This run uses the ASAP7 PDK with modified .lib files. The gates' delay, capacitance and power values were changed, so the results differ from those of the original ASAP7. The other PDK files (.lef, .gds, wire RC) are unchanged.

<file path="src/rtl/pd_pwr_pkg.sv">
// pd_pwr_pkg: state encodings shared by the power-domain responder and its sleep handshake.
`default_nettype none

package pd_pwr_pkg;

  typedef enum logic [1:0] {
    OFF       = 2'b00,
    RAMP_UP   = 2'b01,
    ON        = 2'b11,
    RAMP_DOWN = 2'b10
  } pwr_state_t;

  typedef enum logic [1:0] {
    S_RUN   = 2'b00,
    S_DRAIN = 2'b01,
    S_ACK   = 2'b10
  } sleep_state_t;

endpackage

`default_nettype wire

</file>
<file path="src/rtl/pd_sleep_hs.sv">
// pd_sleep_hs: sleep request handshake; acks once the domain has been idle DRAIN_CYC cycles in a row.
`default_nettype none

module pd_sleep_hs
  import pd_pwr_pkg::*;
#(
  parameter int DRAIN_CYC = 3,
  parameter int CNT_W     = 8
) (
  input  logic         i_aon_clk,
  input  logic         i_soc_pwr_on_rst,
  input  logic         i_hw_sleep_req,
  input  logic         i_pd_idle,
  output logic         o_hw_sleep_ack,
  output sleep_state_t o_sleep_state
);

  localparam logic [CNT_W-1:0] DRAIN_LAST = CNT_W'(DRAIN_CYC - 1);

  sleep_state_t     state, state_nxt;
  logic [CNT_W-1:0] idle_cnt, idle_cnt_nxt;

  always_ff @(posedge i_aon_clk or posedge i_soc_pwr_on_rst) begin
    if (i_soc_pwr_on_rst) begin
      state    <= S_RUN;
      idle_cnt <= '0;
    end else begin
      state    <= state_nxt;
      idle_cnt <= idle_cnt_nxt;
    end
  end

  always_comb begin
    state_nxt    = state;
    idle_cnt_nxt = idle_cnt;
    case (state)
      S_RUN: begin
        if (i_hw_sleep_req) begin
          state_nxt    = S_DRAIN;
          idle_cnt_nxt = '0;
        end
      end
      S_DRAIN: begin
        // Any busy cycle restarts the drain window.
        if (!i_hw_sleep_req) begin
          state_nxt    = S_RUN;
          idle_cnt_nxt = '0;
        end else if (!i_pd_idle) begin
          idle_cnt_nxt = '0;
        end else if (idle_cnt == DRAIN_LAST) begin
          state_nxt = S_ACK;
        end else begin
          idle_cnt_nxt = idle_cnt + 1'b1;
        end
      end
      S_ACK: begin
        if (!i_hw_sleep_req) begin
          state_nxt    = S_RUN;
          idle_cnt_nxt = '0;
        end
      end
      default: begin
        state_nxt    = S_RUN;
        idle_cnt_nxt = '0;
      end
    endcase
  end

  assign o_hw_sleep_ack = (state == S_ACK);
  assign o_sleep_state  = state;

endmodule

`default_nettype wire

</file>
<file path="src/rtl/pd_pwr_responder.sv">
// pd_pwr_responder: power-switch ramp model, sleep handshake and retention strobes for one PD.
// Optional protocol checker enabled by defining PD_PROTO_CHK_EN.
`default_nettype none

module pd_pwr_responder
  import pd_pwr_pkg::*;
#(
  parameter int ON_DLY    = 8,
  parameter int OFF_DLY   = 4,
  parameter int DRAIN_CYC = 3,
  parameter int CNT_W     = 8
) (
  input  logic       i_aon_clk,
  input  logic       i_soc_pwr_on_rst,
  input  logic       i_pwr_on_req,
  input  logic       i_hw_sleep_req,
  input  logic       i_iso,
  input  logic       i_ret,
  input  logic       i_pd_idle,
  output logic       o_sw_en,
  output logic       o_pwr_on_ack,
  output logic       o_hw_sleep_ack,
  output logic       o_save_pulse,
  output logic       o_restore_pulse,
  output logic       o_proto_err,
  output logic [1:0] o_pwr_state
);

  localparam logic [CNT_W-1:0] ON_LAST  = CNT_W'(ON_DLY - 1);
  localparam logic [CNT_W-1:0] OFF_LAST = CNT_W'(OFF_DLY - 1);

  pwr_state_t       state, state_nxt;
  logic [CNT_W-1:0] cnt, cnt_nxt;
  logic             ack, ack_nxt;
  logic             sw_en;
  logic             ret_q, ret_rise, ret_fall;
  logic             save_pulse, restore_pulse, restore_pend;
  sleep_state_t     sleep_state;

  always_ff @(posedge i_aon_clk or posedge i_soc_pwr_on_rst) begin
    if (i_soc_pwr_on_rst) begin
      state <= OFF;
      cnt   <= '0;
      ack   <= 1'b0;
    end else begin
      state <= state_nxt;
      cnt   <= cnt_nxt;
      ack   <= ack_nxt;
    end
  end

  // Ack changes only when a ramp completes, so aborted ramps leave it untouched.
  always_comb begin
    state_nxt = state;
    cnt_nxt   = cnt;
    ack_nxt   = ack;
    case (state)
      OFF: begin
        if (i_pwr_on_req) begin
          state_nxt = RAMP_UP;
          cnt_nxt   = '0;
        end
      end
      RAMP_UP: begin
        if (!i_pwr_on_req) begin
          state_nxt = RAMP_DOWN;
          cnt_nxt   = '0;
        end else if (cnt == ON_LAST) begin
          state_nxt = ON;
          cnt_nxt   = '0;
          ack_nxt   = 1'b1;
        end else begin
          cnt_nxt = cnt + 1'b1;
        end
      end
      ON: begin
        if (!i_pwr_on_req) begin
          state_nxt = RAMP_DOWN;
          cnt_nxt   = '0;
        end
      end
      RAMP_DOWN: begin
        if (i_pwr_on_req) begin
          state_nxt = RAMP_UP;
          cnt_nxt   = '0;
        end else if (cnt == OFF_LAST) begin
          state_nxt = OFF;
          cnt_nxt   = '0;
          ack_nxt   = 1'b0;
        end else begin
          cnt_nxt = cnt + 1'b1;
        end
      end
    endcase
  end

  assign sw_en = (state == RAMP_UP) || (state == ON);

  pd_sleep_hs #(
    .DRAIN_CYC (DRAIN_CYC),
    .CNT_W     (CNT_W)
  ) u_sleep_hs (
    .i_aon_clk        (i_aon_clk),
    .i_soc_pwr_on_rst (i_soc_pwr_on_rst),
    .i_hw_sleep_req   (i_hw_sleep_req),
    .i_pd_idle        (i_pd_idle),
    .o_hw_sleep_ack   (o_hw_sleep_ack),
    .o_sleep_state    (sleep_state)
  );

  assign ret_rise = i_ret & ~ret_q;
  assign ret_fall = ~i_ret & ret_q;

  // A restore requested while unpowered is deferred until power-good returns.
  always_ff @(posedge i_aon_clk or posedge i_soc_pwr_on_rst) begin
    if (i_soc_pwr_on_rst) begin
      ret_q         <= 1'b0;
      save_pulse    <= 1'b0;
      restore_pulse <= 1'b0;
      restore_pend  <= 1'b0;
    end else begin
      ret_q         <= i_ret;
      save_pulse    <= ret_rise;
      restore_pulse <= 1'b0;
      if (ret_rise) begin
        restore_pend <= 1'b0;
      end else if (ret_fall) begin
        if (ack) restore_pulse <= 1'b1;
        else     restore_pend  <= 1'b1;
      end else if (restore_pend && ack) begin
        restore_pulse <= 1'b1;
        restore_pend  <= 1'b0;
      end
    end
  end

`ifdef PD_PROTO_CHK_EN
  logic proto_err;
  logic drop_no_iso, save_undrained;

  assign drop_no_iso    = sw_en & ~i_pwr_on_req & ~i_iso;
  assign save_undrained = ret_rise & (sleep_state != S_ACK);

  always_ff @(posedge i_aon_clk or posedge i_soc_pwr_on_rst) begin
    if (i_soc_pwr_on_rst) proto_err <= 1'b0;
    else                  proto_err <= proto_err | drop_no_iso | save_undrained;
  end

  assign o_proto_err = proto_err;
`else
  logic unused_chk;
  assign unused_chk  = ^{i_iso, sleep_state};
  assign o_proto_err = 1'b0;
`endif

  assign o_sw_en         = sw_en;
  assign o_pwr_on_ack    = ack;
  assign o_save_pulse    = save_pulse;
  assign o_restore_pulse = restore_pulse;
  assign o_pwr_state     = state;

endmodule

`default_nettype wire

</file>
<file path="config.mk">
export PLATFORM = asap7
export DESIGN_NAME = pd_pwr_responder
export DESIGN_NICKNAME = d
export VERILOG_FILES = /design/src/rtl/pd_pwr_pkg.sv /design/src/rtl/pd_sleep_hs.sv /design/src/rtl/pd_pwr_responder.sv
export SDC_FILE = /design/constraint.sdc
export NUM_CORES = 1
export LEC_CHECK = 0
export BUFFER_PORTS_ARGS = -buffer_cell BUFx2_ASAP7_75t_R
export CAP_MARGIN = 0
export CORE_ASPECT_RATIO = 0.75
export CORE_MARGIN = 2
export CORE_UTILIZATION = 38
export CORNER = TC
export CTS_BUF_LIST = BUFx2_ASAP7_75t_R BUFx4_ASAP7_75t_R BUFx8_ASAP7_75t_R
export CTS_CLUSTER_DIAMETER = 5
export CTS_CLUSTER_SIZE = 20
export DETAILED_ROUTE_END_ITERATION = 6
export GPL_ROUTABILITY_DRIVEN = 1
export SLEW_MARGIN = 20
export SYNTH_ARGS = -nofsm -noshare
export SYNTH_HDL_FRONTEND = slang
export SYNTH_SLANG_ARGS = --single-unit
export TC_NLDM_LIB_FILES = /design/modified/asap7sc7p5t_AO_RVT_TT_nldm_211120.lib /design/modified/asap7sc7p5t_INVBUF_RVT_TT_nldm_220122.lib /design/modified/asap7sc7p5t_OA_RVT_TT_nldm_211120.lib /design/modified/asap7sc7p5t_SIMPLE_RVT_TT_nldm_211120.lib /design/modified/asap7sc7p5t_SEQ_RVT_TT_nldm_220123.lib
</file>
<file path="constraint.sdc">
# times in ps, capacitances in fF
create_clock -name i_aon_clk -period 210 [get_ports i_aon_clk]
set_clock_uncertainty 15 [all_clocks]
set_input_delay 31.5 -clock i_aon_clk [delete_from_list [all_inputs] [get_ports i_aon_clk]]
set_output_delay 31.5 -clock i_aon_clk [all_outputs]
set_load 0.5 [all_outputs]
</file>
<file path="asap7_excerpts/config.mk">
# From asap7/config.mk (excerpt)
# The design's config.mk overrides what is set with ?=.
export DONT_USE_CELLS          = *x1p*_ASAP7* *xp*_ASAP7*
export DONT_USE_CELLS          += SDF* ICG*
export IO_PLACER_H             ?= M4
export IO_PLACER_V             ?= M5
export MIN_ROUTING_LAYER       ?= M2
export MIN_CLK_ROUTING_LAYER   ?= M4
export MAX_ROUTING_LAYER       ?= M7
</file>
<file path="asap7_excerpts/tech.lef">
# From asap7/lef/asap7_tech_1x_201209.lef (excerpt)
LAYER M1
  TYPE ROUTING ;
  DIRECTION VERTICAL ;
  PITCH 0.036 ;
  WIDTH 0.018 ;
END M1
LAYER M2
  TYPE ROUTING ;
  DIRECTION HORIZONTAL ;
  WIDTH 0.018 ;
  PITCH 0.045 0.036 ;
END M2
LAYER M3
  TYPE ROUTING ;
  DIRECTION VERTICAL ;
  PITCH 0.036 ;
  WIDTH 0.018 ;
END M3
LAYER M4
  TYPE ROUTING ;
  DIRECTION HORIZONTAL ;
  PITCH 0.048 ;
  WIDTH 0.024 ;
END M4
LAYER M5
  TYPE ROUTING ;
  DIRECTION VERTICAL ;
  PITCH 0.048 ;
  WIDTH 0.024 ;
END M5
LAYER M6
  TYPE ROUTING ;
  DIRECTION HORIZONTAL ;
  PITCH 0.064 ;
  WIDTH 0.032 ;
END M6
LAYER M7
  TYPE ROUTING ;
  DIRECTION VERTICAL ;
  PITCH 0.064 ;
  WIDTH 0.032 ;
  TYPE ROUTING ;
  DIRECTION VERTICAL ;
END M7
# From asap7/lef/asap7sc7p5t_28_R_1x_220121a.lef (excerpt)
SITE asap7sc7p5t
  CLASS CORE ;
  SIZE 0.054 BY 0.270 ;
END asap7sc7p5t
</file>
<file path="asap7_excerpts/setRC.tcl">
# From asap7/setRC.tcl (excerpt)
# Resistance in kohm and capacitance in fF, per um of wire. Final timing uses extracted values instead.
set_layer_rc -layer M2 -resistance 4.62311E-02 -capacitance 1.84542E-01
set_layer_rc -layer M3 -resistance 3.63251E-02 -capacitance 1.53955E-01
set_layer_rc -layer M4 -resistance 2.03083E-02 -capacitance 1.89434E-01
set_layer_rc -layer M5 -resistance 1.93005E-02 -capacitance 1.71593E-01
set_layer_rc -layer M6 -resistance 1.18619E-02 -capacitance 1.76146E-01
set_layer_rc -layer M7 -resistance 1.25311E-02 -capacitance 1.47030E-01
set_wire_rc -signal -resistance 3.23151E-02 -capacitance 1.73323E-01
set_wire_rc -clock -resistance 5.13971E-02 -capacitance 1.44549E-01
</file>
<file path="asap7_excerpts/modified/cells.lib">
/* Modified .lib (not the original ASAP7 values) */
/* An excerpt, not the whole library; the values are the modified ones that the flow read. It holds,
   for a selection of cell families, the type with the most total area after synthesis of the first
   run. It also covers part of the worst setup path after layout of the first run. Some of that
   path's arcs have their delay table, with only the index points near the path's slews and loads.
   Of an arc's conditions, only those that set its delay on the path are kept. Further tables are
   examples, with their first few index points only. All files have the units and conditions of the
   first. Other cells, attributes and tables are omitted. */
/* /design/modified/asap7sc7p5t_AO_RVT_TT_nldm_211120.lib (modified) */
library (asap7sc7p5t_AO_RVT_TT_nldm_211120) {
  delay_model : table_lookup;
  capacitive_load_unit (1,ff);
  leakage_power_unit : "1pW";
  time_unit : "1ps";
  voltage_unit : "1V";
  nom_voltage : 0.7;
  lu_table_template (delay_template_7x7_x1) {
    variable_1 : input_net_transition;
    variable_2 : total_output_net_capacitance;
  }
  cell (AO21x1_ASAP7_75t_R) {
    area : 0.08748;
    leakage_power () {
      value : 75.2265;
    }
    pin (Y) {
      direction : output;
      function : "(A1 * A2) + (B)";
      timing () {
        related_pin : "A1";
        timing_sense : positive_unate;
        timing_type : combinational;
        cell_rise (delay_template_7x7_x1) {
          index_1 ("5, 10");
          index_2 ("0.72, 1.44");
          values ( \
            "13.1262, 15.7026", \
            "13.9984, 16.5735" \
          );
        }
      }
    }
    pin (A1) {
      direction : input;
      capacitance : 0.628308;
    }
    pin (A2) {
      direction : input;
      capacitance : 0.644123;
    }
    pin (B) {
      direction : input;
      capacitance : 0.644933;
    }
  }
}
/* /design/modified/asap7sc7p5t_INVBUF_RVT_TT_nldm_220122.lib (modified) */
library (asap7sc7p5t_INVBUF_RVT_TT_nldm_211120) {
  lu_table_template (delay_template_7x7_x1) {
    variable_1 : input_net_transition;
    variable_2 : total_output_net_capacitance;
  }
  cell (BUFx2_ASAP7_75t_R) {
    area : 0.0729;
    leakage_power () {
      value : 75.0343;
    }
    pin (Y) {
      direction : output;
      function : "A";
      timing () {
        related_pin : "A";
        timing_sense : positive_unate;
        timing_type : combinational;
        cell_rise (delay_template_7x7_x1) {
          index_1 ("5, 10, 20");
          index_2 ("1.44, 2.88, 5.76");
          values ( \
            "11.3118, 13.5265, 17.5174", \
            "12.4992, 14.6674, 18.7314", \
            "14.6571, 16.8399, 20.8132" \
          );
        }
      }
    }
    pin (A) {
      direction : input;
      capacitance : 0.518251;
    }
  }
  cell (INVx1_ASAP7_75t_R) {
    area : 0.04374;
    leakage_power () {
      value : 29.6721;
    }
    pin (Y) {
      direction : output;
      function : "!A";
      timing () {
        related_pin : "A";
        timing_sense : negative_unate;
        timing_type : combinational;
        cell_rise (delay_template_7x7_x1) {
          index_1 ("5, 10");
          index_2 ("0.72, 1.44");
          values ( \
            "5.18036, 7.38094", \
            "6.52452, 8.71193" \
          );
        }
      }
    }
    pin (A) {
      direction : input;
      capacitance : 0.582732;
    }
  }
}
/* /design/modified/asap7sc7p5t_OA_RVT_TT_nldm_211120.lib (modified) */
library (asap7sc7p5t_OA_RVT_TT_nldm_211120) {
  lu_table_template (delay_template_7x7_x1) {
    variable_1 : input_net_transition;
    variable_2 : total_output_net_capacitance;
  }
  power_lut_template (power_template_7x7_x1) {
    variable_1 : input_transition_time;
    variable_2 : total_output_net_capacitance;
  }
  cell (OAI21x1_ASAP7_75t_R) {
    area : 0.11664;
    leakage_power () {
      value : 95.2578;
    }
    pin (Y) {
      direction : output;
      function : "(!A1 * !A2) + (!B)";
      timing () {
        related_pin : "A1";
        timing_sense : negative_unate;
        timing_type : combinational;
        cell_rise (delay_template_7x7_x1) {
          index_1 ("5, 10, 20");
          index_2 ("0.72, 1.44");
          values ( \
            "5.88901, 7.5134", \
            "6.7537, 8.39439", \
            "8.54726, 10.2731" \
          );
        }
      }
      internal_power () {
        related_pin : "B";
        when : "(!A1 * A2)";
        rise_power (power_template_7x7_x1) {
          index_1 ("5, 10");
          index_2 ("0.72, 1.44, 2.88");
          values ( \
            "0.319615, 0.323048, 0.328564", \
            "0.310305, 0.316522, 0.318782" \
          );
        }
      }
    }
    pin (A1) {
      direction : input;
      capacitance : 1.46837;
    }
    pin (A2) {
      direction : input;
      capacitance : 1.2573;
    }
    pin (B) {
      direction : input;
      capacitance : 1.65091;
    }
  }
}
/* /design/modified/asap7sc7p5t_SIMPLE_RVT_TT_nldm_211120.lib (modified) */
library (asap7sc7p5t_SIMPLE_RVT_TT_nldm_211120) {
  lu_table_template (delay_template_7x7_x1) {
    variable_1 : input_net_transition;
    variable_2 : total_output_net_capacitance;
  }
  power_lut_template (power_template_7x7_x1) {
    variable_1 : input_transition_time;
    variable_2 : total_output_net_capacitance;
  }
  cell (AND2x2_ASAP7_75t_R) {
    area : 0.08748;
    pin (Y) {
      direction : output;
      function : "(A * B)";
      timing () {
        related_pin : "B";
        timing_sense : positive_unate;
        timing_type : combinational;
        cell_rise (delay_template_7x7_x1) {
          index_1 ("5, 10, 20");
          index_2 ("1.44, 2.88, 5.76");
          values ( \
            "12.7957, 15.1798, 19.3331", \
            "13.8877, 16.2673, 20.4058", \
            "15.8995, 18.2615, 22.4123" \
          );
        }
      }
    }
    pin (A) {
      direction : input;
      capacitance : 0.497826;
    }
    pin (B) {
      direction : input;
      capacitance : 0.542112;
    }
  }
  cell (AND3x1_ASAP7_75t_R) {
    area : 0.08748;
    leakage_power () {
      value : 50.38;
    }
    pin (Y) {
      direction : output;
      function : "(A * B * C)";
    }
    pin (A) {
      direction : input;
      capacitance : 0.607448;
    }
    pin (B) {
      direction : input;
      capacitance : 0.569605;
    }
    pin (C) {
      direction : input;
      capacitance : 0.568859;
    }
  }
  cell (MAJx2_ASAP7_75t_R) {
    area : 0.13122;
    leakage_power () {
      value : 86.522;
    }
    pin (Y) {
      direction : output;
      function : "(A * B) + (A * C) + (B * C)";
      timing () {
        related_pin : "A";
        timing_sense : positive_unate;
        timing_type : combinational;
        cell_rise (delay_template_7x7_x1) {
          index_1 ("5, 10, 20");
          index_2 ("1.44, 2.88, 5.76");
          values ( \
            "16.791, 19.7705, 24.8295", \
            "17.934, 20.9076, 25.9663", \
            "20.4403, 23.4023, 28.4604" \
          );
        }
      }
    }
    pin (A) {
      direction : input;
      capacitance : 0.705189;
    }
    pin (B) {
      direction : input;
      capacitance : 1.3307;
    }
    pin (C) {
      direction : input;
      capacitance : 1.13163;
    }
  }
  cell (NAND2x1_ASAP7_75t_R) {
    area : 0.08748;
    leakage_power () {
      value : 53.8289;
    }
    pin (Y) {
      direction : output;
      function : "(!A) + (!B)";
      timing () {
        related_pin : "A";
        timing_sense : negative_unate;
        timing_type : combinational;
        cell_rise (delay_template_7x7_x1) {
          index_1 ("5, 10, 20");
          index_2 ("0.72, 1.44, 2.88");
          values ( \
            "10.0658, 12.9411, 18.5491", \
            "11.7297, 14.6994, 20.2887", \
            "15.2782, 18.1919, 23.8505" \
          );
        }
      }
    }
    pin (A) {
      direction : input;
      capacitance : 0.891165;
    }
    pin (B) {
      direction : input;
      capacitance : 0.891298;
    }
  }
  cell (NOR2x1_ASAP7_75t_R) {
    area : 0.08748;
    leakage_power () {
      value : 52.5202;
    }
    pin (Y) {
      direction : output;
      function : "(!A * !B)";
      timing () {
        related_pin : "A";
        timing_sense : negative_unate;
        timing_type : combinational;
        cell_rise (delay_template_7x7_x1) {
          index_1 ("5, 10, 20");
          index_2 ("0.72, 1.44");
          values ( \
            "6.64724, 8.65669", \
            "7.72415, 9.74946", \
            "9.43397, 11.6876" \
          );
        }
      }
    }
    pin (A) {
      direction : input;
      capacitance : 1.21165;
    }
    pin (B) {
      direction : input;
      capacitance : 1.23079;
    }
  }
  cell (OR3x1_ASAP7_75t_R) {
    area : 0.08748;
    leakage_power () {
      value : 40.5025;
    }
    pin (Y) {
      direction : output;
      function : "(A) + (B) + (C)";
      timing () {
        related_pin : "A";
        timing_sense : positive_unate;
        timing_type : combinational;
        cell_fall (delay_template_7x7_x1) {
          index_1 ("10, 20");
          index_2 ("0.72, 1.44, 2.88, 5.76");
          values ( \
            "26.2499, 29.7737, 35.5763, 45.6719", \
            "29.0628, 32.578, 38.3736, 48.4765" \
          );
        }
      }
      timing () {
        related_pin : "B";
        timing_sense : positive_unate;
        timing_type : combinational;
        cell_fall (delay_template_7x7_x1) {
          index_1 ("20, 40, 80");
          index_2 ("0.72, 1.44");
          values ( \
            "30.3468, 33.8621", \
            "34.7375, 38.2957", \
            "41.3473, 45.0871" \
          );
        }
      }
    }
    pin (A) {
      direction : input;
      capacitance : 0.621084;
    }
    pin (B) {
      direction : input;
      capacitance : 0.580715;
    }
    pin (C) {
      direction : input;
      capacitance : 0.581015;
    }
  }
  cell (TIEHIx1_ASAP7_75t_R) {
    area : 0.04374;
    leakage_power () {
      value : 0.648856;
    }
    pin (H) {
      direction : output;
      function : "1";
    }
  }
  cell (XOR2x2_ASAP7_75t_R) {
    area : 0.16038;
    leakage_power () {
      value : 174.685;
    }
    pin (Y) {
      direction : output;
      function : "(A * !B) + (!A * B)";
      timing () {
        related_pin : "A";
        timing_sense : negative_unate;
        timing_type : combinational;
        when : "B";
        cell_rise (delay_template_7x7_x1) {
          index_1 ("20, 40");
          index_2 ("1.44, 2.88");
          values ( \
            "19.6387, 21.6338", \
            "22.3848, 24.3998" \
          );
        }
      }
      internal_power () {
        related_pin : "B";
        when : "!A";
        rise_power (power_template_7x7_x1) {
          index_1 ("5, 10");
          index_2 ("1.44, 2.88, 5.76");
          values ( \
            "0.207962, 0.214466, 0.22278", \
            "0.205019, 0.211882, 0.220311" \
          );
        }
      }
    }
    pin (A) {
      direction : input;
      capacitance : 1.01292;
    }
    pin (B) {
      direction : input;
      capacitance : 1.06923;
    }
  }
}
/* /design/modified/asap7sc7p5t_SEQ_RVT_TT_nldm_220123.lib (modified) */
library (asap7sc7p5t_SEQ_RVT_TT_nldm_220123) {
  lu_table_template (delay_template_7x7) {
    variable_1 : input_net_transition;
    variable_2 : total_output_net_capacitance;
  }
  power_lut_template (passive_power_template_7x1) {
    variable_1 : input_transition_time;
  }
  cell (DFFASRHQNx1_ASAP7_75t_R) {
    area : 0.37908;
    leakage_power () {
      value : 98.1087;
    }
    pin (QN) {
      direction : output;
      function : "IQN";
      timing () {
        related_pin : "CLK";
        timing_sense : non_unate;
        timing_type : rising_edge;
        cell_fall (delay_template_7x7) {
          index_1 ("20, 40, 80");
          index_2 ("0.72, 1.44, 2.88, 5.76");
          values ( \
            "54.5159, 60.0561, 68.6909, 81.4508", \
            "59.891, 65.4378, 74.0752, 86.8389", \
            "67.68, 73.2451, 81.885, 94.6522" \
          );
        }
      }
    }
    pin (CLK) {
      direction : input;
      capacitance : 0.449012;
      internal_power () {
        when : "(!D * !RESETN * !SETN * !QN)";
        rise_power (passive_power_template_7x1) {
          index_1 ("5, 10, 20");
          values ( \
            "0.347118, 0.34334, 0.336996" \
          );
        }
      }
    }
    pin (D) {
      direction : input;
      capacitance : 0.544829;
    }
    pin (RESETN) {
      direction : input;
      capacitance : 0.717596;
    }
    pin (SETN) {
      direction : input;
      capacitance : 1.04707;
    }
    ff (IQN,IQNN) {
      clear : "!SETN";
      clocked_on : "CLK";
      next_state : "!D";
      preset : "!RESETN";
    }
  }
}
</file>
# results with the modified .lib
== Word level (Yosys, flattened, before mapping) ==
Index checks and enable logic that the tools add are counted.

* Bitwise gates (word level): 4
* Mux-type cells: 39
* Equal/unequal tests: 22
* $add $sub $neg: 2
* Reductions and logical operators: 12

{| class="wikitable"
|+ Operators with widths
! cell !! count
|-
| two-way mux 8 bit || 11
|-
| one-hot mux 8 bit (4 select lines) || 1
|-
| one-hot mux 8 bit (3 select lines) || 1
|-
| two-way mux 2 bit || 11
|-
| adder 8 x 1 -> 8 bit (second input constant) || 2
|-
| equality test 8 x 2 -> 1 bit (second input constant) || 2
|-
| inequality test 2 bit (second input constant) || 8
|-
| two-way mux 1 bit || 12
|-
| inequality test 3 bit (second input constant) || 4
|-
| equality test 8 x 3 -> 1 bit (second input constant) || 1
|-
| one-hot mux 2 bit (4 select lines) || 1
|-
| AND reduction 4 bit || 2
|-
| equality test 2 bit (second input constant) || 3
|-
| one-hot mux 2 bit (3 select lines) || 1
|-
| AND reduction 5 bit || 1
|-
| equality test 2 x 1 -> 1 bit (second input constant) || 2
|-
| logical NOT 2 bit || 2
|-
| inequality test 4 bit (second input constant) || 1
|-
| AND reduction 2 bit || 2
|-
| inequality test 3 x 2 -> 1 bit (second input constant) || 1
|-
| AND reduction 3 bit || 1
|-
| nonzero test 3 bit || 1
|-
| AND 1 bit || 2
|-
| inverter 1 bit || 2
|-
| other kinds (4) || 4
|}

* Flip-flop bits (word level): 25
* Input port bits: 7
* Output and inout bits: 8

== Depth between registers and ports, before layout ==
Gate-level depths: netlist of the first run.

* Depth after elaboration: 5
* Mapped depth: 6

== Modules after synthesis ==
A second synthesis of the first run with hierarchy kept.

* Cells, all modules: 151
* Area, all modules: 21.024 sq um

{| class="wikitable"
|+ By module, submodules not included
! module !! instances !! cells each !! area an instance (sq um) !! seq. area each (sq um)
|-
| pd_pwr_responder || 1 || 84 || 11.956 || 5.686
|-
| pd_sleep_hs || 1 || 67 || 9.069 || 3.791
|}

== Worst setup path after synthesis of the first run ==
No wires, ideal clock.

* Kind: flip-flop to flip-flop
* From: reg cnt[2]
* To: reg cnt[2]
* Required time: 187.4 ps
* Path buffers: 0
* Library setup time: 7.6 ps
* Setup slack: -36.4 ps
* Arrival time: 223.8 ps
* Stages on the path, launching flop included: 6
* Cells stage by stage: DFFASRHQNx1 -> OR2x2 -> OR5x1 -> AND3x2 -> OR3x2 -> OA211x2

* Word-level cells in the longest chain between the ends: 4
* Elaborated cells on any way between the ends: 8
* Those cells by class: add/sub: 1; eq/ne: 2; mux: 5

{| class="wikitable"
|+ RTL lines
! element !! line !! text
|-
| start: declaration || pd_pwr_responder.sv:33 || <nowiki>logic [CNT_W-1:0] cnt, cnt_nxt;</nowiki>
|-
| start signal: assignment || pd_pwr_responder.sv:47 || <nowiki>cnt <= cnt_nxt;</nowiki>
|-
| adder 8 x 1 -> 8 bit (tied with other cells) || pd_pwr_responder.sv:73, pd_pwr_responder.sv:91 ||
|-
| two-way mux 8 bit, on equally long branches || pd_pwr_responder.sv:86, pd_pwr_responder.sv:68 ||
|-
| two-way mux 8 bit, on equally long branches || pd_pwr_responder.sv:83, pd_pwr_responder.sv:65 ||
|-
| one-hot mux 8 bit (4 select lines) * || pd_pwr_responder.sv:57 || <nowiki>case (state)</nowiki>
|}

Every way passes the cells marked *; elsewhere a longest branch is shown, timed or not.
A chain may end at the register's enable or synchronous reset.

== Final worst setup path of the first run ==
* From: reg cnt[2]
* To: reg cnt[5]

The elaborated chain is that of the path after synthesis.

== The excerpt's cells in the synthesized netlist of the first run ==
{| class="wikitable"
|+ Instances and area
! cell type !! count !! area of all instances (sq um)
|-
| DFFASRHQNx1 || 25 || 9.477
|-
| OAI21x1 || 9 || 1.050
|-
| XOR2x2 || 5 || 0.802
|-
| AND3x1 || 9 || 0.787
|-
| INVx1 || 18 || 0.787
|-
| OR3x1 || 9 || 0.787
|-
| NAND2x1 || 7 || 0.612
|-
| AND2x2 || 6 || 0.525
|-
| AO21x1 || 6 || 0.525
|-
| BUFx2 || 7 || 0.510
|-
| NOR2x1 || 4 || 0.350
|-
| MAJx2 || 2 || 0.262
|-
| TIEHIx1 || 1 || 0.044
|-
| types not in the excerpt (19) || 36 || 3.849
|-
| all cells || 144 || 20.368
|}

== Slew, load and delay along the final worst setup path of the first run ==
Loads are pin plus wire capacitance. Wire resistance can move a delay away from a plain table lookup.

* Kind: flip-flop to flip-flop
* Launch clock arrival: 31.5 ps

{| class="wikitable"
|+ Arcs
! cell type !! pins !! edge in and out !! wire delay to the input (ps) !! input slew (ps) !! load (fF) !! arc delay (ps) !! arrival at the output (ps)
|-
| DFFASRHQNx1 || CLK->QN || rise->fall || 0.0 || 26.5 || 2.41 || 67.4 || 99.0
|-
| OR3x1 || B->Y || fall->fall || 0.4 || 33.8 || 1.43 || 36.9 || 136.3
|-
| OR3x1 || A->Y || fall->fall || 0.1 || 16.9 || 0.64 || 27.8 || 164.1
|-
| OR3x1 || A->Y || fall->fall || 0.0 || 11.0 || 3.47 || 37.7 || 201.8
|-
| XOR2x2 || A->Y || fall->rise || 0.5 || 30.7 || 0.69 || 20.1 || 222.4
|-
| AND2x2 || B->Y || rise->rise || 0.1 || 5.1 || 0.70 || 11.6 || 234.1
|}

* Arrival time: 234.1 ps
* Required time: 212.2 ps
* Setup slack: -21.9 ps

# results with the modified .lib
==> results.tsv, run 1 <==
metric	value	unit
WL/cell	1.43	um
Worst-Margin Slew	52.0	ps
WL M3	178	um
post-placement setup slack	-19.1	ps
Internal Power	0.217	mW
Mapped Area	20.4	um2
synthesized flop and latch total	25	
status	finished, violations left	
htree depth	1	
vias in the first global route	1344	
maximum clock path buffer count	2	
MaxCap Viol Count	0	
Synth cell types	32	
post-route ant nets	0	
Final period util	110	%
sequential power share	49.4	%
hold crit path type	in -> async	
crit-path most repeated cell	OR3x1	
R2R Path Start	cnt[2]$_DFFE_PP0P_	
VDD IR-drop max	4000	uV
TritonCTS Sinks	25	
CTS clk-pin slew, worst paths	27	ps
max-slew violation count	0	
port bufs	12	
fin worst setup slack	-21.9	ps
area grow syn2layout	29.2	%
reg-to-reg endpoint	cnt[5]$_DFFE_PP0P_	
Power Total	0.314	mW
asr flop ratio synth	100	%
cells on worst reg2reg path	5	
Synth Instances	144	
RePlAce Congestion	0.548	
DRC	0	
Via-to-Cell Ratio	5.87	
failing checks	negative setup slack	
Layout Cells excl Fill	256	
Final #Nets	220	
clk root buf	BUFx2	
Antenna diodes	0	
Synth Flop Type	DFFASRHQNx1	
share of layout cells above drive strength 1	38.7	%
WP data arrival	234	ps
die height	10.3	um
Core ar.	49.7	um2
Leakage	10.9	nW
Slowest-stage cell, CP	DFFASRHQNx1	
Final min period	232	ps
Area after DPL	25.2	um2
initial core utilization	41.0	%
Placed Cells incl. Taps	242	
post-synthesis average cell area	0.141	um2
post-layout util	52.9	%
Die X	12.5	um
final setup violation count	9	
WL M2	152	um
r2r setup slk	-22	ps
Max stage delay on crit path	67	ps
Hold Fails Final Rpt	0	
DP Wirelength	291	um
Critical Path RT	212	ps
IO Pins	15	
CP Cell Sequence	OR3x1 > OR3x1 > OR3x1 > XOR2x2 > AND2x2	
First-pass DRT Iterations	2	
grt ovf	0	
total wire length	365	um
combinational power share	31.1	%
total track usage	3.56	%
CP max FO	3	
largest net degree at the start of global routing	26	
M4 routed WL	28	um
crit end category	flop	
Via Count	1503	
Yosys warnings	1	
Net Sw Power	0.0964	mW
RSZ-0062 raised after global routing	true	
PD cells	11900	nW/um2
Die Area	129	um2
switching fraction of total power	30.7	%
initial drt markers	40	
CP bufs+invs	0	
first-pass GRT wire length	603	um
worst skew pair latency	32	ps
CTS Buf Count	3	
Crit Path Class	reg -> reg	
CP Launch Type	flop	
num rows	22	
Slew headroom	83.7	%
register area share after synthesis	46.5	%
CTS tree	done	
clock network fraction of total power	19.5	%
fmax	4.31	GHz
Top delay family on crit path	simple AND/OR/NAND/NOR gates	
Design Area, Final	26.3	um2
-- repair_timing --
| item | 4_1_cts | 5_1_grt |
|---|---|---|
| setup buffers | 2 | 1 |
| resized for setup | 0 | 1 |
| hold endpoints to repair | 30 | 0 |
| pin swaps | 6 | 6 |
| hold buffers | 7 | 0 |
| setup endpoints to repair | 9 | 9 |
-- metal layers --
layer  GRT usage, %  share of wire [%]  vias to the layer above
M7                0                  0                        -
M6                0                  0                        0
M5            0.786                1.6                        0
M4             1.61                7.7                       10
M3             6.53                 49                       62
M2             8.48                 42                      829
M1                -                  -                      602
-- how the worst max path moves through the flow --
stage / slack, ps / cells after the start / startpoint / to
floorplan: -29 / 5 / cnt[2]$_DFFE_PP0P_ / cnt[5]$_DFFE_PP0P_
global placement: -18 / 6 / cnt[2]$_DFFE_PP0P_ / cnt[1]$_DFFE_PP0P_
detailed placement: -19 / 5 / cnt[2]$_DFFE_PP0P_ / cnt[5]$_DFFE_PP0P_
CTS: -23 / 5 / cnt[2]$_DFFE_PP0P_ / cnt[5]$_DFFE_PP0P_
global route: -26 / 6 / cnt[2]$_DFFE_PP0P_ / cnt[1]$_DFFE_PP0P_
finish: -22 / 5 / cnt[2]$_DFFE_PP0P_ / cnt[5]$_DFFE_PP0P_
-- power by group through the flow --
stage | Combinational (mW) | Clock (mW) | Sequential [mW]
final | 0.0975 | 0.0612 | 0.155
after CTS | 0.0974 | 0.0629 | 0.155
after detailed placement | 0.0948 | 0 | 0.159
after global placement | 0.0939 | 0 | 0.159
after floorplan | 0.0621 | 0 | 0.162
after global routing | 0.103 | 0.0658 | 0.156
-- worst reg2reg max path: cells and delay by family, from the launching register on --
kind	cells	stage delay (ps)
AND/OR/NAND/NOR	4	115
flip-flops	1	67
XOR/XNOR	1	21
-- cells in the mapped netlist, types with 2 or more instances --
cell type	number	area share (%)
AND2x2	6	2.6
BUFx2	7	2.5
OR2x2	4	1.7
OR4x1	4	2.0
AND3x2	2	1.0
NAND2x1	7	3.0
AO32x1	2	1.1
AND5x1	2	1.1
OR3x1	9	3.9
DFFASRHQNx1	25	47
MAJx2	2	1.3
OR3x2	2	1.0
INVx1	18	3.9
NOR2x1	4	1.7
OAI21x1	9	5.2
XOR2x2	5	3.9
OA211x2	4	2.3
AO21x1	6	2.6
AOI21x1	2	1.1
AND4x1	4	2.0
AND3x1	9	3.9
-- through the flow --
stage / TNS (ps) / hold slack, ps
after global placement: -119 / 22.1
final: -145 / 0.218
after CTS: -144 / 1.66
after global routing: -189 / 1.83
after floorplan: -186 / 6.64
after detailed placement: -116 / 22.4
-- registers in the layout (all words and copies together), names as in the netlist --
register                  flops
o_pwr_state                   2
u_sleep_hs.o_sleep_state      2
ret_q                         1
cnt                           8
o_save_pulse                  1
restore_pend                  1
u_sleep_hs.idle_cnt           8
o_restore_pulse               1
o_pwr_on_ack                  1
-- layout make-up --
type                    count  area, um2
fillers                   261       23.4
repair buffers             49       4.07
flip-flops and latches     25       9.48
clock buffers               4      0.292
inverters                  18      0.787
tie cells                  26       1.14
multi-input cells          90       9.27
well taps                  44       1.28
-- layout by cell type, fill, tap and decap left out --
cell and count:
OR4x1 4, AND2x2 6, AO21x1 6, AO32x1 2
XOR2x2 5, MAJx2 2, BUFx6f 1, NOR2x1 4
OR5x1 1, BUFx2 23, NAND2x1 7, AO22x1 1
OR2x2 4, OA21x2 1, OAI21x1 9, TIELOx1 1
AND4x1 4, AOI21x1 2, INVx1 18, AND3x2 2
AOI22x1 1, BUFx3 29, TIEHIx1 25, OR3x1 9
AND4x2 1, OA211x2 4, DFFASRHQNx1 25, OR3x2 2
OR4x2 1, AO21x2 1, AND5x1 2, AND3x1 9
-- kinds of logic (layout without fill, tap and decap cells) --
group                      Yosys count  count (layout)  synth area share, %
and+or+nand+nor                     56              56                 25.6
AOI/OAI and AO/OA                   27              27                 14.7
other                                2              26                0.429
buffers and inverters               27              71                 7.52
adders and majority gates            2               2                 1.29
DFF                                 25              25                 46.5
xor gates and xnor gates             5               5                 3.94
Power figures use the tool's default switching activity.
==> run 2, diff against run 1 <==
- SETUP_SLACK_MARGIN: unset -> 5.0
# results with the modified .lib
==> results.tsv, run 2 (synthesis gave the netlist of run 1 again) <==
metric	value	unit	change
status	finished, violations left		
failing checks	negative setup slack		
RSZ-0062 raised after global routing	true		
most frequent cells in the layout	BUFx3 (29), DFFASRHQNx1 (25), TIEHIx1 (25)		
Core ar.	49.7	um2	unchanged
CTS tree	done		
Final min period	232	ps	-0.0916 ps
Multi-input gate area	9.27	um2	unchanged
Critical Path Source	cnt[2]$_DFFE_PP0P_		
grt ovf	0		unchanged
TritonCTS Sinks	25		unchanged
clk root buf	BUFx2		
CP max FO	3		unchanged
cells on worst reg2reg path	5		unchanged
reg-to-reg endpoint	cnt[5]$_DFFE_PP0P_		
WP data arrival	234	ps	about the same
crit end category	flop		
WL M3	178	um	unchanged
Slew headroom	83.7	%	about the same
first-pass GRT wire length	603	um	unchanged
total track usage	3.56	%	unchanged
PD cells	11900	nW/um2	about the same
port bufs	12		unchanged
IO Pins	15		unchanged
die height	10.3	um	unchanged
initial core utilization	41.0	%	unchanged
r2r setup slk	-22	ps	about the same
setup_tns	-145	ps	-0.0760 ps
num rows	22		unchanged
RePlAce Congestion	0.548		unchanged
First-pass DRT Iterations	2		unchanged
initial drt markers	48		+20%
Crit Path Class	reg -> reg		
Die X	12.5	um	unchanged
Final #Nets	220		unchanged
Via Count	1495		-0.53%
post-placement setup slack	-19.1	ps	unchanged
final setup violation count	9		unchanged
DRC	0		unchanged
DP Wirelength	291	um	unchanged
fillers	261		unchanged
M4 routed WL	28	um	unchanged
worst skew pair latency	32	ps	about the same
Hold Fails Final Rpt	0		unchanged
Antenna diodes	0		unchanged
CTS Buf Count	3		unchanged
CP Launch Type	flop		
hold crit path type	in -> async		
post-route ant nets	0		unchanged
Leakage	10.9	nW	unchanged
fin worst setup slack	-21.8	ps	+0.0916 ps
Via-to-Cell Ratio	5.84		-0.53%
maximum clock path buffer count	2		unchanged
share of layout cells above drive strength 1	38.7	%	unchanged
register area	9.48	um2	unchanged
fmax	4.31	GHz	about the same
MaxCap Viol Count	0		unchanged
WL M2	152	um	unchanged
htree depth	1		unchanged
Die Area	129	um2	unchanged
commonest non-fill, non-tap cell in the layout	BUFx3		
R2R Path Start	cnt[2]$_DFFE_PP0P_		
CTS clk-pin slew, worst paths	27	ps	about the same
Final period util	110	%	about the same
Worst-Margin Slew	52.1	ps	+0.0760 ps
VDD IR-drop max	3990	uV	about the same
area grow syn2layout	29.2	%	unchanged
largest net degree at the start of global routing	26		unchanged
Critical Path RT	212	ps	about the same
max-slew violation count	0		unchanged
WL/cell	1.43	um	unchanged
vias in the first global route	1344		unchanged
crit path to	cnt[5]$_DFFE_PP0P_		
Largest regs	cnt (8), u_sleep_hs.idle_cnt (8)		
total wire length	365	um	unchanged
-- run 2: through the flow --
| stage | power, mW | instance area, um2 | utilization, % | hold WS, ps | cells |
|---|---|---|---|---|---|
| finish | 0.314 | 26.3 | 52.9 | 0.231 | 256 |
| CTS | 0.316 | 26.2 | 52.6 | 1.66 | 255 |
| global route | 0.325 | 26.3 | 52.9 | 1.83 | 256 |
| global placement | 0.253 | 25.2 | 50.7 | 22.1 | 242 |
| detailed placement | 0.254 | 25.2 | 50.7 | 22.4 | 242 |
| floorplan | 0.224 | 21.4 | - | 6.64 | 168 |
-- run 2: report_power, final --
part | total [mW] | leakage (nW) | switching [mW] | internal [mW]
clock | 0.0612 | 0.150 | 0.0402 | 0.0210
sequential | 0.155 | 1.30 | 0.0114 | 0.144
combinational | 0.0975 | 9.43 | 0.0448 | 0.0527
total | 0.314 | 10.9 | 0.0964 | 0.217
-- run 2: cell type report --
| type | instances | area share, % |
|---|---|---|
| flip-flops and latches | 25 | 36.0 |
| well taps | 44 | 4.88 |
| multi-input cells | 90 | 35.2 |
| clock buffers | 4 | 1.11 |
| repair buffers | 49 | 15.5 |
| tie cells | 26 | 4.32 |
| inverters | 18 | 2.99 |
-- run 2: worst max-delay path, stage by stage, from the launching register on --
cell and delay [ps]:
DFFASRHQNx1 67, OR3x1 37, OR3x1 28, OR3x1 38
XOR2x2 20, AND2x2 12
-- run 2: how the worst min path moves through the flow --
| stage | endpoint | cells past startpoint |
|---|---|---|
| final | u_sleep_hs.o_sleep_state[0]$_DFFE_PP0P_ | 4 |
| after floorplan | ret_q$_DFF_PP0_ | 0 |
| after detailed placement | ret_q$_DFF_PP0_ | 1 |
| after global routing | u_sleep_hs.idle_cnt[3]$_DFFE_PP0P_ | 4 |
| after global placement | ret_q$_DFF_PP0_ | 1 |
| after CTS | o_save_pulse$_DFF_PP0_ | 4 |
-- run 2: per-layer routing --
| metal | vias up | global-route usage [%] | part of all wire (%) |
|---|---|---|---|
| M1 | 602 | - | - |
| M2 | 821 | 8.48 | 42 |
| M3 | 62 | 6.53 | 49 |
| M4 | 10 | 1.61 | 7.7 |
| M5 | 0 | 0.786 | 1.6 |
| M6 | 0 | 0 | 0 |
| M7 | - | 0 | 0 |
-- run 2: what timing repair did --
action	in CTS	in global routing
hold buffers	7	0
hold endpoints to repair	30	0
setup endpoints to repair	10	11
pin swaps	6	6
setup buffers	2	1
resized for setup	0	1
==> run 3, diff against run 2 <==
--- a/config.mk
+++ b/config.mk
@@ -8,3 +8,2 @@
 export BUFFER_PORTS_ARGS = -buffer_cell BUFx2_ASAP7_75t_R
-export CAP_MARGIN = 0
 export CORE_ASPECT_RATIO = 0.75
@@ -18,2 +17,3 @@
 export GPL_ROUTABILITY_DRIVEN = 1
+export PLACE_DENSITY = 0.61
 export SETUP_SLACK_MARGIN = 5.0
==> constraint.sdc (replaced) <==
# times in ps, capacitances in fF
create_clock -name i_aon_clk -period 210 [get_ports i_aon_clk]
set_clock_uncertainty 15 [all_clocks]
set_input_delay 10.5 -clock i_aon_clk [delete_from_list [all_inputs] [get_ports i_aon_clk]]
set_output_delay 10.5 -clock i_aon_clk [all_outputs]
set_load 0.5 [all_outputs]
# results with the modified .lib
==> results.tsv, run 3 (synthesis gave the netlist of run 1 again) <==
metric	value	unit	change
M4 usage	1.58	%	-0.032 points
total track usage	3.95	%	+0.39 points
crit-path most repeated cell	OR3x1		
max-slew violation count	0		unchanged
WL M2	157	um	+3.3%
grt ovf	0		unchanged
RePlAce Congestion	0.551		+0.57%
setup_tns	-127	ps	+18.4 ps
Slowest-stage cell, CP	DFFASRHQNx1		
PD cells	11600	nW/um2	-2.6%
hold crit path type	in -> reg		
CP bufs+invs	1		+1
Crit Path Class	reg -> reg		
CP Cell Sequence	BUFx3 > OR3x1 > OR3x1 > OR3x1 > XOR2x2 > AND2x2		
post-route ant nets	0		unchanged
first-pass GRT wire length	672	um	+11%
IO Pins	15		unchanged
port bufs	12		unchanged
CTS tree	done		
fmax	4.35	GHz	+0.88%
MaxCap Viol Count	0		unchanged
Via-to-Cell Ratio	5.95		+1.9%
status	finished, violations left		
Core ar.	49.7	um2	unchanged
worst skew pair latency	33	ps	about the same
Final #Nets	236		+7.3%
hold_sp	i_ret		
Top delay family on crit path	simple AND/OR/NAND/NOR gates		
DP Wirelength	308	um	+5.6%
Critical Path Source	cnt[0]$_DFFE_PP0P_		
htree depth	1		unchanged
CTS Buf Count	3		unchanged
largest net degree at the start of global routing	26		unchanged
CP max FO	5		+2
WP data arrival	232	ps	-2 ps
final setup violation count	9		unchanged
Max stage delay on crit path	56	ps	-11 ps
failing checks	negative setup slack		
WL M3	198	um	+11%
Leakage	11.6	nW	+6.4%
Via Count	1618		+8.2%
most frequent cells in the layout	BUFx2 (34), BUFx3 (34), DFFASRHQNx1 (25), TIEHIx1 (25), INVx1 (18)		
area grow syn2layout	34.9	%	
share of layout cells above drive strength 1	43.0	%	+4.3 points
routing usage on M3	7.63	%	+1.1 points
RSZ-0062 raised after global routing	true		
CTS clk-pin slew, worst paths	28	ps	about the same
M4 routed WL	44	um	+57%
Slew headroom	82.5	%	-1.3 points
clk root buf	BUFx2		
vias in the first global route	1499		+12%
Largest regs	cnt (8), u_sleep_hs.idle_cnt (8)		
Die X	12.5	um	unchanged
Worst-Margin Slew	56.1	ps	+4.02 ps
post-CTS sizing	0		unchanged
post-placement setup slack	-22.7	ps	-3.63 ps
Final period util	109	%	-0.96 points
initial core utilization	41.0	%	unchanged
fillers	261		unchanged
crit end category	flop		
Antenna diodes	0		unchanged
CP Launch Type	flop		
M2 Usage GRT	9.20	%	+0.71 points
TritonCTS Sinks	25		unchanged
Final min period	230	ps	-2.01 ps
initial drt markers	34		-29%
WL/cell	1.50	um	+4.9%
num rows	22		unchanged
DRC	0		unchanged
Die Area	129	um2	unchanged
Hold Fails Final Rpt	0		unchanged
Critical Path RT	213	ps	about the same
First-pass DRT Iterations	3		+1
fin worst setup slack	-19.8	ps	+2.01 ps
R2R Path Start	cnt[0]$_DFFE_PP0P_		
maximum clock path buffer count	2		unchanged
busiest grt layer	M2		
total wire length	407	um	+12%
die height	10.3	um	unchanged
VDD IR-drop max	4810	uV	+21%
-- run 3: cell types whose count changed in the layout (fill, tap and decap cells not counted) --
cell / before / now
BUFx2: 23 / 34
INVx2: 0 / 1
BUFx6f: 1 / 0
BUFx3: 29 / 34
-- run 3: metal layers --
| layer | vias to the layer above | share of wire, % |
|---|---|---|
| M2 | 886 | 39 |
| M4 | 9 | 11 |
| M1 | 634 | - |
| M6 | 0 | 0 |
| M7 | - | 0 |
| M3 | 89 | 49 |
| M5 | 0 | 1.7 |
-- run 3: path summary, 6_finish.rpt --
kind,endpoint,slack (ps),depth (start not counted)
max,cnt[5]$_DFFE_PP0P_,-20,6
min,ret_q$_DFF_PP0_,4,5
max reg2reg,cnt[5]$_DFFE_PP0P_,-20,6
min reg2reg,restore_pend$_DFFE_PP0P_,38,1
max in group asynchronous,u_sleep_hs.idle_cnt[4]$_DFFE_PP0P_,146,7
min in group asynchronous,u_sleep_hs.idle_cnt[0]$_DFFE_PP0P_,8,7
-- run 3: power breakdown --
| group | internal, mW | switching, mW |
|---|---|---|
| combinational | 0.0575 | 0.0486 |
| sequential | 0.144 | 0.0110 |
| clock | 0.0174 | 0.0410 |
| total | 0.219 | 0.101 |
-- run 3: final cells by class --
cell class	instances	area [um2]	share of cell area, %
Inverter	18	0.787	2.87
Multi-Input combinational cell	90	9.27	33.8
Tie cell	26	1.14	4.14
Clock inverter	1	0.0583	0.212
Timing Repair Buffer	65	5.23	19.1
Clock buffer	3	0.219	0.796
Sequential cell	25	9.48	34.5
Tap cell	44	1.28	4.67
-- run 3: worst reg2reg max path: stages, from the launching register on --
cell and delay [ps]:
DFFASRHQNx1 56, BUFx3 16, OR3x1 31, OR3x1 29, OR3x1 37, XOR2x2 20
AND2x2 11
-- run 3: repair_timing --
action | CTS | global route
pin swaps | 11 | 3
setup buffers | 4 | 1
endpoints found under the setup margin | 10 | 11
hold buffers | 17 | 2
endpoints found under the hold margin | 37 | 2
-- run 3: metrics by stage --
stage / instances / hold slack [ps] / util, % / power [mW] / instance area [um2]
2_1_floorplan: 168 / -14.4 / - / 0.224 / 21.4
3_3_place_gp: 244 / 1.13 / 51.0 / 0.255 / 25.4
3_5_place_dp: 244 / 1.50 / 51.0 / 0.257 / 25.4
4_1_cts: 269 / 0.00674 / 54.8 / 0.320 / 27.2
5_1_grt: 272 / 0.963 / 55.2 / 0.331 / 27.5
6_report: 272 / 3.77 / 55.2 / 0.319 / 27.5
